[src/rtl/alu_writeback.sv]
// ----------------------------------------------------------------------------
// alu_writeback
//
// Write-back stage that sits directly after the core ALU. The ALU result,
// flags and destination are captured in a one-entry pipeline register and
// committed one cycle later to an 8-entry register file and to the
// architectural flags register. The stage also serves the ALU's two operand
// read ports and its carry-in, and accepts register writes from the load path
// whenever the pipeline register is not writing a register.
//
// Ports
//   clk, reset            clock; synchronous active-high reset
//   wb_valid/opcode/dest/result/flags
//                         ALU output for this cycle
//   rd_addr1/2, rd_data1/2
//                         operand read ports (combinational, with bypass)
//   cin_out               carry-in to the ALU
//   flags_out             committed architectural flags
//   ext_valid/addr/data   load-path write request (held until accepted)
//   ext_ready             load write accepted this cycle
// ----------------------------------------------------------------------------
module alu_writeback #(
    parameter int WIDTH       = 32,
    parameter int OPCODE      = 4,
    parameter int REGS_CODING = 3,
    parameter int FLAGS       = 4
) (
    input  logic                   clk,
    input  logic                   reset,
    input  logic                   wb_valid,
    input  logic [OPCODE-1:0]      wb_opcode,
    input  logic [REGS_CODING-1:0] wb_dest,
    input  logic [WIDTH-1:0]       wb_result,
    input  logic [FLAGS-1:0]       wb_flags,
    input  logic [REGS_CODING-1:0] rd_addr1,
    input  logic [REGS_CODING-1:0] rd_addr2,
    output logic [WIDTH-1:0]       rd_data1,
    output logic [WIDTH-1:0]       rd_data2,
    output logic                   cin_out,
    output logic [FLAGS-1:0]       flags_out,
    input  logic                   ext_valid,
    input  logic [REGS_CODING-1:0] ext_addr,
    input  logic [WIDTH-1:0]       ext_data,
    output logic                   ext_ready
);

    localparam int CARRY    = 0;
    localparam int SIGN     = 1;
    localparam int OVERFLOW = 2;
    localparam int ZERO     = 3;
    localparam int NREGS    = 1 << REGS_CODING;

    localparam logic [OPCODE-1:0] OP_CMP = OPCODE'(12);

    // Opcodes whose flags replace the whole architectural flag vector.
    function automatic logic full_update(input logic [OPCODE-1:0] op);
        return (op == OPCODE'(0))  || (op == OPCODE'(1))  ||
               (op == OPCODE'(2))  || (op == OPCODE'(3))  ||
               (op == OPCODE'(12)) || (op == OPCODE'(13)) ||
               (op == OPCODE'(14));
    endfunction

    // Logical-class ops only define SIGN and ZERO; CARRY and OVERFLOW carry over.
    function automatic logic [FLAGS-1:0] merge_flags(
        input logic [FLAGS-1:0]  old_f,
        input logic [FLAGS-1:0]  new_f,
        input logic [OPCODE-1:0] op
    );
        logic [FLAGS-1:0] m;
        if (full_update(op)) begin
            m = new_f;
        end else begin
            m       = old_f;
            m[SIGN] = new_f[SIGN];
            m[ZERO] = new_f[ZERO];
        end
        return m;
    endfunction

    logic                   r_vld_p1;
    logic [OPCODE-1:0]      r_opcode_p1;
    logic [REGS_CODING-1:0] r_dest_p1;
    logic [WIDTH-1:0]       r_result_p1;
    logic [FLAGS-1:0]       r_flags_p1;

    logic [WIDTH-1:0]       r_regs [NREGS];
    logic [FLAGS-1:0]       r_flags;

    logic                   w_p_writes;
    logic                   w_ext_acc;

    assign w_p_writes = r_vld_p1 && (r_opcode_p1 != OP_CMP);
    assign ext_ready  = !w_p_writes;
    assign w_ext_acc  = ext_valid && ext_ready;

    // ---- stage p1: capture ALU output ----
    always_ff @(posedge clk) begin
        if (reset) begin
            r_vld_p1    <= 1'b0;
            r_opcode_p1 <= '0;
            r_dest_p1   <= '0;
            r_result_p1 <= '0;
            r_flags_p1  <= '0;
        end else begin
            r_vld_p1    <= wb_valid;
            r_opcode_p1 <= wb_opcode;
            r_dest_p1   <= wb_dest;
            r_result_p1 <= wb_result;
            r_flags_p1  <= wb_flags;
        end
    end

    // ---- stage p2: commit to register file and flags ----
    // ALU commit and an accepted load never coexist, since ext_ready is low
    // exactly when the pipeline register writes.
    always_ff @(posedge clk) begin
        if (reset) begin
            for (int i = 0; i < NREGS; i++) begin
                r_regs[i] <= '0;
            end
            r_flags <= '0;
        end else begin
            if (w_p_writes) begin
                r_regs[r_dest_p1] <= r_result_p1;
            end else if (w_ext_acc) begin
                r_regs[ext_addr] <= ext_data;
            end
            if (r_vld_p1) begin
                r_flags <= merge_flags(r_flags, r_flags_p1, r_opcode_p1);
            end
        end
    end

    // Bypass only from registered state and load-path inputs, so there is no
    // combinational path from wb_* back into the ALU operands.
    assign rd_data1 = (w_p_writes && (rd_addr1 == r_dest_p1)) ? r_result_p1 :
                      (w_ext_acc  && (rd_addr1 == ext_addr))  ? ext_data    :
                      r_regs[rd_addr1];

    assign rd_data2 = (w_p_writes && (rd_addr2 == r_dest_p1)) ? r_result_p1 :
                      (w_ext_acc  && (rd_addr2 == ext_addr))  ? ext_data    :
                      r_regs[rd_addr2];

    assign cin_out   = (r_vld_p1 && full_update(r_opcode_p1)) ? r_flags_p1[CARRY]
                                                               : r_flags[CARRY];
    assign flags_out = r_flags;

endmodule

[config.mk]
export PLATFORM = ihp-sg13g2
export DESIGN_NAME = alu_writeback
export DESIGN_NICKNAME = d
export VERILOG_FILES = /design/src/rtl/alu_writeback.sv
export SDC_FILE = /design/constraint.sdc
export NUM_CORES = 1
export LEC_CHECK = 0
export ABC_AREA = 1
export BUFFER_PORTS_ARGS = -buffer_cell sg13g2_buf_2
export CAP_MARGIN = 5
export CORE_MARGIN = 20
export CORE_UTILIZATION = 56
export DETAILED_ROUTE_END_ITERATION = 8
export PLACE_DENSITY = 0.79
export SLEW_MARGIN = 20
export SYNTH_ARGS = -nofsm -noshare
export SYNTH_HDL_FRONTEND = slang
export SYNTH_SLANG_ARGS = --single-unit
[constraint.sdc]
create_clock -name clk -period 1.15 [get_ports clk]
set_input_delay 0.1725 -clock clk [delete_from_list [all_inputs] [get_ports clk]]
set_output_delay 0.1725 -clock clk [all_outputs]
set_load 0.05 [all_outputs]
Word level (Yosys, flattened, before mapping)
Memories as Yosys holds them, arrays and structs flattened.
Cells that the tools add are included.
{ "classes": {"eq_ne": 11, "mux": 20, "n_reduce_logical": 18} }
{ "ops": {"columns": ["operator", "n"], "rows": [
  ["32-bit two-way mux", 6],
  ["32-bit OR reduction", 2],
  ["3-bit == test", 4],
  ["4-bit == test (second input constant)", 3],
  ["1-bit two-way mux", 12],
  ["4-bit by 2-bit == test with 1-bit output (second input constant)", 2],
  ["1-bit logical AND", 7],
  ["1-bit logical OR", 6],
  ["3-bit two-way mux", 2],
  ["4-bit by 1-bit == test with 1-bit output (second input constant)", 1],
  ["4-bit logical NOT", 1],
  ["4-bit != test (second input constant)", 1],
  ["2-bit AND reduction", 1],
  ["1-bit logical NOT", 1]
]} }
{ "totals": {"ff_bits": 48, "ramBits": 256, "input_bits": 88, "out_inout_bits": 70, "n_memories": 1} }
{ "memory_table": {"columns": ["memory", "depth", "width", "read_ports", "rd_ports_with_merged_regs", "write_ports", "line_no", "source"], "rows": [
  ["r_regs", 8, 32, 2, 0, 8, "86", "logic [WIDTH-1:0] r_regs [NREGS];"]
]} }

Logic depth before layout (Yosys ltp)
Gate-level depths: netlist of run 1.
{ "depth": {"depth_word": 10, "mapped_depth": 15, "mapped_depth_nobuf": 11} }

Worst setup path after synthesis of run 1
Ideal clock, no wire load.
{ "synth_timing": {"path_kind": "register to output", "start": "register r_opcode_p1[3]", "end": "output rd_data2[15]", "t_arrival_ps": 1299, "required_time_ps": 978, "slack_ps": -321, "stages_incl_launch_ff": 13, "path_buffers": 4, "cell_sequence": "dfrbpq_1 > nand2_2 > inv_2 > nand2_2 > nand2_2 > buf_8 > nand2_1 > buf_4 > nor2_2 > buf_8 > buf_8 > a21oi_1 > o21ai_1"} }
{ "synth_between": {"elab_chain_cells": 7, "elab_cells_between_ends": 8, "cone_classes": "eq/ne: 1; mux: 2; reduce/logical: 5"} }
{ "synth_lines": {"columns": ["element", "line_no", "source"], "rows": [
  ["start, declared", "81", "logic [OPCODE-1:0] r_opcode_p1;"],
  ["start signal, assigned", "106", "r_opcode_p1 <= wb_opcode;"],
  ["4-bit != test", "92", "assign w_p_writes = r_vld_p1 && (r_opcode_p1 != OP_CMP);"],
  ["1-bit logical AND", "92", null],
  ["1-bit logical NOT", "93", "assign ext_ready = !w_p_writes;"],
  ["net ext_ready", "44", "output logic ext_ready"],
  ["1-bit logical AND", "94", "assign w_ext_acc = ext_valid && ext_ready;"],
  ["1-bit logical AND", "141", "(w_ext_acc && (rd_addr2 == ext_addr)) ? ext_data :"],
  ["32-bit two-way mux", "141", null],
  ["32-bit two-way mux", "140", "assign rd_data2 = (w_p_writes && (rd_addr2 == r_dest_p1)) ? r_result_p1 :"],
  ["end, declared", "38", "output logic [WIDTH-1:0] rd_data2,"]
]} }
The timed path passes the listed nets, and every way through them passes these cells.

Worst setup path in the final report of run 1
{ "layout_timing": {"start": "register r_opcode_p1[2]", "end": "output rd_data1[21]"} }
{ "layout_between": {"elab_chain_cells": 7, "elab_cells_between_ends": 8, "cone_classes": "eq/ne: 1; mux: 2; reduce/logical: 5"} }
{ "layout_lines": {"columns": ["element", "line_no", "source"], "rows": [
  ["4-bit != test *", "92", null],
  ["1-bit logical AND *", "92", null],
  ["1-bit logical NOT", "93", null],
  ["1-bit logical AND", "94", null],
  ["1-bit logical AND", "137", "(w_ext_acc && (rd_addr1 == ext_addr)) ? ext_data :"],
  ["32-bit two-way mux", "137", null],
  ["32-bit two-way mux *", "136", "assign rd_data1 = (w_p_writes && (rd_addr1 == r_dest_p1)) ? r_result_p1 :"],
  ["end, declared", "37", "output logic [WIDTH-1:0] rd_data1,"]
]} }
Every way passes the cells marked *; elsewhere a longest branch is shown, timed or not.

==> results of run 1 <==
[through the flow]
step | cell area (sq um) | hold WS, ns | total power [mW] | TNS [ns] | setup slack (ns)
2_1_floorplan | 41700 | 0.255 | 17.9 | -24.72 | -0.303
3_3_place_gp | 45100 | 0.269 | 19.3 | -114.77 | -0.532
3_5_place_dp | 45100 | 0.280 | 19.4 | -132.18 | -0.694
4_1_cts | 50000 | 0.0442 | 28.7 | -160.64 | -0.677
5_1_grt | 50600 | 0.0595 | 29.8 | -244.15 | -0.880
6_report | 50600 | 0.0856 | 29.4 | -224.23 | -0.822
[synthesized netlist by cell type]
cell      instances
a21oi_1         303
buf_2            54
xnor2_1           5
and3_1            3
and2_1            2
buf_16           54
nand3_1         672
nand2b_1         12
nand3b_1          2
tiehi             1
inv_2             6
nor3_1            1
nor2_1           12
dfrbpq_1        304
nand2_1         133
nor2_2            8
a21o_1            9
xor2_1            3
buf_8            56
buf_4            72
a221oi_1         11
nand2_2         262
inv_1           198
a22oi_1          19
o21ai_1         339
nor2b_1          45
nand4_1           7
inv_4             4
buf_1            65
[worst register-to-register path, stage by stage, from the launching register on]
cell and delay [ns]:
dfrbpq_2 0.19, nand2_2 0.07, inv_2 0.04, nand2_2 0.06, nand2_2 0.12, buf_1 0.13
buf_1 0.09, nand3_1 0.10, buf_2 0.12, buf_8 0.09, buf_8 0.08, buf_4 0.09
o21ai_1 0.28, buf_8 0.17, nand3_1 0.13, nand2_2 0.05
[flip-flops by register name, summed over array words and instances, names as in the netlist]
| register | count |
|---|---|
| r_opcode_p1 | 4 |
| r_result_p1 | 32 |
| r_vld_p1 | 1 |
| r_dest_p1 | 3 |
| r_regs | 256 |
| r_flags_p1 | 4 |
| flags_out | 4 |
[worst max path at each step]
stage | start | end | slack [ns] | cells after the start
after global routing | r_opcode_p1[2] | rd_data2[23] | -0.88 | 13
after detailed placement | rd_addr2[0] | rd_data2[6] | -0.69 | 13
final | r_opcode_p1[2] | rd_data1[21] | -0.82 | 13
after global placement | rd_addr1[2] | rd_data1[6] | -0.53 | 13
after CTS | r_opcode_p1[2] | rd_data2[23] | -0.68 | 13
after floorplan | r_opcode_p1[2] | rd_data2[15] | -0.30 | 12
[cell type report]
type / count / share of cell area
Timing Repair Buffer: 853 / 0.252
Multi-Input combinational cell: 1848 / 0.345
Sequential cell: 304 / 0.295
Inverter: 208 / 0.0246
Tie cell: 304 / 0.0436
Clock buffer: 49 / 0.0401
[logic make-up after synthesis]
group,Yosys count
compound gates,681
simple gates,1159
other cells,1
buf+inv,509
flops,304
xor+xnor,8
[power groups by stage]
stage / Sequential, mW / Clock [mW] / Combinational [mW]
floorplan: 15.0 / 0 / 2.99
global placement: 15.0 / 0 / 4.27
detailed placement: 15.0 / 0 / 4.37
CTS: 14.9 / 8.82 / 4.94
global route: 14.9 / 9.30 / 5.61
finish: 14.9 / 9.04 / 5.40
[placed cells by master, fill, tap and decap left out, drive strengths merged, types with 12 or more instances in the layout]
| master | netlist | final |
|---|---|---|
| nor2 | 20 | 20 |
| inv | 208 | 208 |
| nand2 | 395 | 395 |
| nand3 | 672 | 672 |
| o21ai | 339 | 339 |
| nand2b | 12 | 12 |
| nor2b | 45 | 45 |
| dfrbpq | 304 | 304 |
| dlygate4sd3 | 0 | 43 |
| a21oi | 303 | 303 |
| buf | 301 | 859 |
| tiehi | 1 | 304 |
| a22oi | 19 | 19 |
[repair_timing]
action,4_1_cts,5_1_grt
pin swaps,51,42
setup buffers,47,26
gates resized for setup,232,66
cloned,0,0
endpoints found under the setup margin,322,323
hold buffers,43,0
endpoints found under the hold margin,43,0
[routing by layer]
layer	GRT usage	up-vias	part of all wire
Metal5	0.000626	-	0.012
Metal3	0.225	2959	0.36
Metal1	-	10811	-
Metal2	0.425	11745	0.43
Metal4	0.0561	245	0.20
==> key figures, run 1 <==
Pwr
  • Sequential share of power: 0.508
  • NetSw: 6.79 mW
  • PwrDens: slightly below 600 nW/um^2
  • Sw Share: 0.231
  • Clk network pwr share: 0.308
  • Peak VDD IR: between 20000 and 25000 uV
  • Pleak: 1690 nW
  • Comb pwr share: 0.184
  • Cell-internal power: 22.6 mW

Setup path
  • Reg2reg start: r_opcode_p1[2]
  • CP required: 0.98 ns
  • Reg2Reg Depth: 15
  • Buf+Inv Stages, Crit Path: 5
  • Crit path top cell by count: nand2_2
  • Setup crit end kind: output pin
  • Critical Path Source Type: flop
  • R2R setup slack: -0.79 ns
  • Crit-path max cell delay: about 0.19 ns
  • Slowest CP cell: dfrbpq_2
  • Reg-to-reg endpoint: r_regs[5][27]
  • Kind of critical path: flop to output pin
  • CP top delay family: simple AND/OR/NAND/NOR gates
  • Critical path arrival: 1.80 ns
  • Critical Path Fanout Max: 8
  • Critical path, cell by cell: nand2_2, inv_2, nand2_2, nand2_2, nand2_2, nor2_2, buf_8, inv_16, buf_16, nand3_1, nand2_1, o21ai_1, buf_4

Clock network
  • Deepest clock path buffer count: 3
  • Clock transition at the registers of the reported paths: 0.03 ns
  • CTS tree: built
  • CTS buffer count: between 40 and 50
  • Clk sinks: 304
  • Clk root buf: buf_8
  • Clock Latency Late Sink: 0.34 ns
  • CTS H-tree depth: 3

Floorplanning
  • # Taps: 0
  • Die Area: just over 90000 sq um
  • Die Y: 304 um
  • Core area: 68700 sq um
  • Rows: between 60 and 70
  • Starting Density: 0.568
  • Io pins: ~160
  • DIE WIDTH: 304 um

Logic synthesis
  • Seq cells post-synth: around 300
  • Cell taking the most area after synthesis: dfrbpq_1
  • Ranking of synthesized cells by area: dfrbpq_1 38%, nand3_1 16%, o21ai_1 7.9%, nand2_2 7.3%, a21oi_1 7.0%
  • Netlist cell types: 29
  • Syn. warnings: 1
  • Mux cell area share after synthesis: 0
  • Cell count after synthesis: 2662
  • Synth Area per Inst: 14.7 sq um
  • Seq/Total Area, Yosys: 0.382
  • Simple-gate share of the synthesized area: 0.276
  • Largest family of logic cells by synthesized area: simple AND/OR/NAND/NOR gates
  • Cell area after synthesis: 39000 sq um
  • Complex-gate fraction of the synthesized area: 0.162
  • XOR/XNOR share of the synthesized area: 0.00297
  • Yosys top cell area share: 0.382

STA
  • Slew HR: 0.867
  • Final worst-path setup slack: -0.822 ns
  • Slew Limit Fails: 0
  • Final Critical Period: roughly 2.0 ns
  • Fin crit share: 1.71
  • Final hold vios: 0
  • Worst clock skew: 0.0166 ns
  • RSZ-0062 raised after global routing: true
  • Setup violations, final: between 300 and 400
  • Max-fanout violation count: 0
  • Worst slew pin tran: roughly 0.33 ns
  • Fmax: 507 MHz

Job
  • Max-cap violations: 0

Detailed routing
  • Via count: 25760
  • Metal3 WL: 46900 um
  • Number of DRC markers in iteration 0: 3647
  • Antenna Nets Post-Route: 0
  • DR vias/cell: 7.22
  • DR pass1 iterations: 5
  • Metal4 wire len: 25700 um
  • Final wirelength: 131000 um
  • Metal2 wire length: around 57000 um
  • Wire length per cell: 36.8 um
  • # DRC: 0

Min path
  • Worst hold path type: primary input to flop
  • Worst Hold Endpoint: r_dest_p1[0]
  • Worst Hold Depth: 2
  • Hold Crit Start: wb_dest[0]

Global route
  • First-pass GRT wire length: between 150000 and 200000 um
  • Vias in the first global route: 23066
  • GR Util All Layers: 0.170
  • Antenna violations before repair: 0
  • Pin count of the biggest net entering global routing: 9
  • Remaining Overflow, GRT: 0

Final layout
  • Share of post-route cells with drive strength above 1: 0.266
  • Fin nets: 3654
  • Utilization after layout: 0.736
  • Synth-to-Final Area Change: 29.6%
  • Antenna Cells: 0
  • Fin cells: 3566
  • Multi-input gate area: 17500 sq um
  • Sequential cell area: roughly 15000 sq um
  • Fill cells: 2704

Place
  • Port bufs: 157
  • GPL Wtd Cong: 0.542
  • Post-DP HPWL: 86500 um
  • Placed cells: 3411

Outcome
  • Status: complete, but fails checks
  • Failing checks: setup timing
Note: power is estimated with default switching activity, not from simulation.
==> run 2, diff against run 1 <==
--- a/config.mk
+++ b/config.mk
@@ -14,3 +14,3 @@
 export PLACE_DENSITY = 0.79
-export SLEW_MARGIN = 20
+export SLEW_MARGIN = 30
 export SYNTH_ARGS = -nofsm -noshare
--- a/constraint.sdc
+++ b/constraint.sdc
@@ -3,2 +3,2 @@
 set_output_delay 0.1725 -clock clk [all_outputs]
-set_load 0.05 [all_outputs]
+set_load 0.01 [all_outputs]
==> key figures, run 2 (synthesized netlist as in run 1, its figures left out) <==
Global route
  • First-pass GRT wire length: 180000 um
  • Remaining Overflow, GRT: 0
  • Pin count of the biggest net entering global routing: 9
  • Vias in the first global route: roughly 23000
  • GR Util All Layers: 0.168
  • Antenna violations before repair: 0

Min path
  • Worst hold path type: primary input to flop
  • Worst Hold Endpoint: r_result_p1[5]
  • Hold Crit Start: wb_result[5]
  • Worst Hold Depth: 2

Outcome
  • Status: complete, but fails checks
  • Failing checks: setup timing

Floorplanning
  • Die Y: between 300 and 400 um
  • DIE WIDTH: 304 um
  • Rows: 69
  • Die Area: 92400 sq um
  • # Taps: 0
  • Io pins: between 150 and 200
  • Starting Density: 0.568
  • Core area: 68700 sq um

Detailed routing
  • # DRC: 0
  • Number of DRC markers in iteration 0: 3558
  • Wire length per cell: 37.7 um
  • DR pass1 iterations: 5
  • DR vias/cell: 7.40
  • Via count: 26051
  • Final wirelength: 133000 um
  • Antenna Nets Post-Route: 0

Pwr
  • PwrDens: 568 nW/um^2
  • Peak VDD IR: roughly 13000 uV
  • Pleak: 1710 nW

Setup path
  • CP required: 0.98 ns
  • Kind of critical path: flop to output pin
  • Critical path arrival: 1.90 ns
  • Critical Path Source Type: flop
  • Reg-to-reg endpoint: r_regs[3][12]
  • Reg2Reg Depth: 18
  • Reg2reg start: r_opcode_p1[2]
  • R2R setup slack: -0.80 ns
  • Critical Path Fanout Max: 5
  • Setup crit end kind: output pin

Final layout
  • Share of post-route cells with drive strength above 1: 0.267
  • Synth-to-Final Area Change: 30.2%
  • Largest regs: r_regs (256), r_result_p1 (32)
  • Reg with most FFs: r_regs
  • Most common cell after layout, fill and taps aside: nand3_1
  • Most frequent cells in the layout: 672 x nand3_1, 339 x o21ai_1, 304 x tiehi
  • Finished Cell Area: a little over 50000 sq um
  • Antenna Cells: 0
  • Max reg flops: 256
  • Fin nets: roughly 3600

STA
  • Worst clock skew: approximately 0.029 ns
  • Worst slew pin tran: between 0.4 and 0.5 ns
  • Final Critical Period: 2.08 ns
  • Slew Limit Fails: 0
  • Fmax: 481 MHz
  • Final hold vios: 0
  • RSZ-0062 raised after global routing: true
  • Fin crit share: 1.81
  • Max-fanout violation count: 0
  • Final worst-path setup slack: -0.927 ns
  • Fin Hold WS: 0.0538 ns
  • Slew HR: 0.829
  • Setup violations, final: about 320

Place
  • Post-DP Area: about 44000 sq um
  • Post-DP HPWL: between 80000 and 90000 um
  • Port bufs: around 160
  • GPL Wtd Cong: 0.578

Clock network
  • Clock transition at the registers of the reported paths: 0.03 ns
  • CTS tree: built
  • Clk sinks: 304
  • Deepest clock path buffer count: 3
  • Clock Latency Late Sink: 0.34 ns
  • CTS H-tree depth: 3
  • Clk root buf: buf_8
  • CTS buffer count: 47

Job
  • Max-cap violations: 0
==> run 2: cell types whose count changed in the layout (fill, tap and decap cells not counted), sizes merged <==
cell and change:
buf -32, dlygate4sd3 -13
==> run 2: report_power, final <==
group          switching, mW  internal, mW
Sequential             0.171          14.7
Clock                   3.37          5.61
Combinational           2.81          2.15
Total                   6.36          22.5
==> run 2: worst max-delay path by stage <==
stage | startpoint | end | cells after the start
floorplan | r_opcode_p1[2] | r_regs[6][10] | 14
global placement | rd_addr2[1] | rd_data2[20] | 11
detailed placement | rd_addr1[1] | rd_data1[29] | 13
CTS | r_opcode_p1[3] | rd_data2[24] | 13
global route | r_opcode_p1[2] | rd_data2[24] | 11
finish | r_opcode_p1[2] | rd_data2[24] | 11
==> run 2: final cells by class <==
class,instances,area [sq um]
fill,2576,17900
multi-input combinational,1848,17500
sequential,304,14900
timing repair buffer,808,13000
tie,304,2210
clock buffer,49,2030
inverter,208,1190
==> run 2: timing repair <==
item,4_1_cts,5_1_grt
setup buffers,54,25
hold endpoints to repair,30,0
setup endpoints to repair,322,323
resized for setup,251,73
pin swaps,121,40
hold buffers,30,0
==> run 2: critical path: stages, from the launching register on <==
cell and delay [ns]:
dfrbpq_2 0.18, nand2_2 0.05, inv_2 0.03, nand2_2 0.03
nand2_2 0.13, buf_2 0.13, nand2_2 0.07, buf_1 0.18
o21ai_1 0.17, o21ai_1 0.32, o21ai_1 0.16, buf_2 0.13
==> run 2: per-stage QoR <==
step           setup slack, ns  power (mW)  instances  TNS, ns   util
2_1_floorplan          -0.0369        17.5       2965    -9.42      -
3_3_place_gp            -0.463        18.7       3370  -117.59  0.644
3_5_place_dp            -0.529        18.8       3372  -134.58  0.644
4_1_cts                 -0.700        28.1       3502  -167.57  0.728
5_1_grt                  -1.00        29.4       3521  -248.46  0.739
6_report                -0.927        28.9       3521  -230.85  0.739
==> run 2: routing by layer <==
layer   global-route usage  routed length [um]
Metal5                   0                1700
Metal4              0.0584               27200
Metal3               0.228               48700
Metal2               0.413               55200
==> run 3, diff against run 2 <==
- MAX_ROUTING_LAYER: unset -> Metal4
==> key figures, run 3 (synthesized netlist as in run 1, its figures left out) <==
STA
  • Max-fanout violation count: 0
  • Fin crit share: 1.74
  • Final Critical Period: 2.01 ns
  • Fin Hold WS: 0.0516 ns
  • Post-route setup TNS: -247.14 ns
  • Slew HR: 0.821
  • Final hold vios: 0
  • RSZ-0062 raised after global routing: true
  • Worst clock skew: around 0.025 ns
  • Slew Limit Fails: 0
  • Worst slew pin tran: 0.449 ns
  • Setup violations, final: 323
  • Final worst-path setup slack: -0.855 ns
  • Fmax: 499 MHz

Min path
  • Worst Hold Depth: 2
  • Worst hold path type: primary input to flop
  • Hold Crit Start: wb_result[5]
  • Worst Hold Endpoint: r_result_p1[5]

Detailed routing
  • Wire length per cell: 38.3 um
  • # DRC: 0
  • DR vias/cell: 7.38
  • Via count: 25969
  • Antenna Nets Post-Route: 0
  • DR pass1 iterations: 7
  • Number of DRC markers in iteration 0: 3673
  • Final wirelength: 135000 um

Final layout
  • Share of post-route cells with drive strength above 1: 0.269
  • Finished Cell Area: 50800 sq um
  • Max reg flops: roughly 260
  • Reg with most FFs: r_regs
  • Fin nets: around 3600
  • Synth-to-Final Area Change: 30.2%
  • Antenna Cells: 0
  • Most common cell after layout, fill and taps aside: nand3_1
  • Most frequent cells in the layout: 672 x nand3_1, 339 x o21ai_1, 304 x tiehi
  • Largest regs: r_regs (256), r_result_p1 (32)

Outcome
  • Failing checks: setup timing
  • Status: complete, but fails checks

Setup path
  • Critical Path Source Type: flop
  • Crit-path max cell delay: about 0.20 ns
  • Critical path, cell by cell: nand2_2, inv_2, nand2_2, nand2_2, buf_1, buf_8, nand3_1, buf_8, nand2_2, nand2_2, nor2_2, buf_1, buf_2, nand2_2, buf_8, buf_16, nand3_1, nand2_2
  • Slowest CP cell: dfrbpq_2
  • Critical Path Fanout Max: 7
  • Buf+Inv Stages, Crit Path: 8
  • Kind of critical path: flop to flop
  • Critical path arrival: 2.21 ns
  • Reg2Reg Depth: 18
  • R2R setup slack: -0.86 ns
  • CP required: approximately 1.4 ns
  • Reg2reg start: r_opcode_p1[2]
  • Reg-to-reg endpoint: r_regs[3][17]
  • CP top delay family: buffers and inverters
  • Setup crit end kind: flop
  • Crit path top cell by count: nand2_2

Clock network
  • Clk sinks: just over 300
  • Deepest clock path buffer count: 3
  • Clock Latency Late Sink: 0.34 ns
  • CTS H-tree depth: 3
  • CTS tree: built
  • Clock transition at the registers of the reported paths: roughly 0.030 ns
  • Clk root buf: buf_8
  • CTS buffer count: 47

Global route
  • GR Util All Layers: 0.233
  • Antenna violations before repair: 0
  • First-pass GRT wire length: 181000 um
  • Pin count of the biggest net entering global routing: 9
  • Vias in the first global route: roughly 23000
  • Remaining Overflow, GRT: 0

Floorplanning
  • # Taps: 0
  • Core area: 68700 sq um
  • Die Y: 304 um
  • Starting Density: 0.568
  • Die Area: 92400 sq um
  • Io pins: roughly 160
  • DIE WIDTH: between 300 and 400 um
  • Rows: 69

Place
  • Post-DP HPWL: roughly 84000 um
  • GPL Wtd Cong: 0.723
  • Post-DP Area: 44300 sq um
  • Port bufs: 157

Pwr
  • Pleak: 1700 nW
  • Peak VDD IR: 12000 uV
  • PwrDens: 570 nW/um^2

Job
  • Max-cap violations: 0
## run 3: cell types whose count changed in the layout (fill, tap and decap cells not counted), sizes merged
| cell | before | now |
|---|---|---|
| buf | 827 | 825 |
## run 3: worst register-to-register path: cells and delay by family (launching register included)
kind / cells / stage delay [ns]
DFF: 1 / 0.20
and+or+nand+nor: 10 / 0.85
buffers and inverters: 8 / 0.84
## run 3: what timing repair did
| item | in CTS | in global routing |
|---|---|---|
| pin swaps | 121 | 36 |
| hold endpoints to repair | 30 | 0 |
| endpoints found under the setup margin | 322 | 323 |
| hold buffers | 30 | 0 |
| resized for setup | 251 | 80 |
| setup buffers | 54 | 24 |
## run 3: layout make-up
type | count | area, sq um
sequential | 304 | 14900
fill | 2587 | 17900
multi-input combinational | 1848 | 17500
tie | 304 | 2210
timing repair buffer | 806 | 13000
clock buffer | 49 | 2030
inverter | 208 | 1190
## run 3: worst max-delay path by stage
stage / startpoint / to / slack, ns / cells past startpoint
after floorplan: r_opcode_p1[2] / r_regs[6][10] / -0.04 / 14
after global placement: rd_addr2[1] / rd_data2[20] / -0.46 / 11
after detailed placement: rd_addr1[1] / rd_data1[29] / -0.53 / 13
after CTS: r_opcode_p1[3] / rd_data2[24] / -0.70 / 13
after global routing: r_opcode_p1[1] / rd_data1[26] / -0.96 / 12
final: r_opcode_p1[2] / r_regs[3][17] / -0.86 / 18
## run 3: metal layers
metal | up-vias | routed length (um) | global-route usage | share of wire
Metal3 | 3449 | 51200 | 0.228 | 0.38
Metal2 | 11827 | 55600 | 0.412 | 0.41
Metal1 | 10693 | - | - | -
Metal4 | 0 | 27900 | 0.0598 | 0.21
Metal5 | - | 0 | - | 0
## run 3: stage by stage
| stage | utilization | cells | total power [mW] | setup slack, ns |
|---|---|---|---|---|
| after floorplan | - | 2965 | 17.5 | -0.0369 |
| after global placement | 0.644 | 3370 | 18.7 | -0.463 |
| after detailed placement | 0.644 | 3372 | 18.8 | -0.529 |
| after CTS | 0.728 | 3502 | 28.1 | -0.700 |
| after global routing | 0.739 | 3519 | 29.4 | -0.959 |
| final | 0.739 | 3519 | 29.0 | -0.855 |
## run 3: power by group
part / switching, mW / internal, mW
Sequential: 0.177 / 14.7
Combinational: 2.84 / 2.15
Clock: 3.44 / 5.61
Total: 6.46 / 22.5
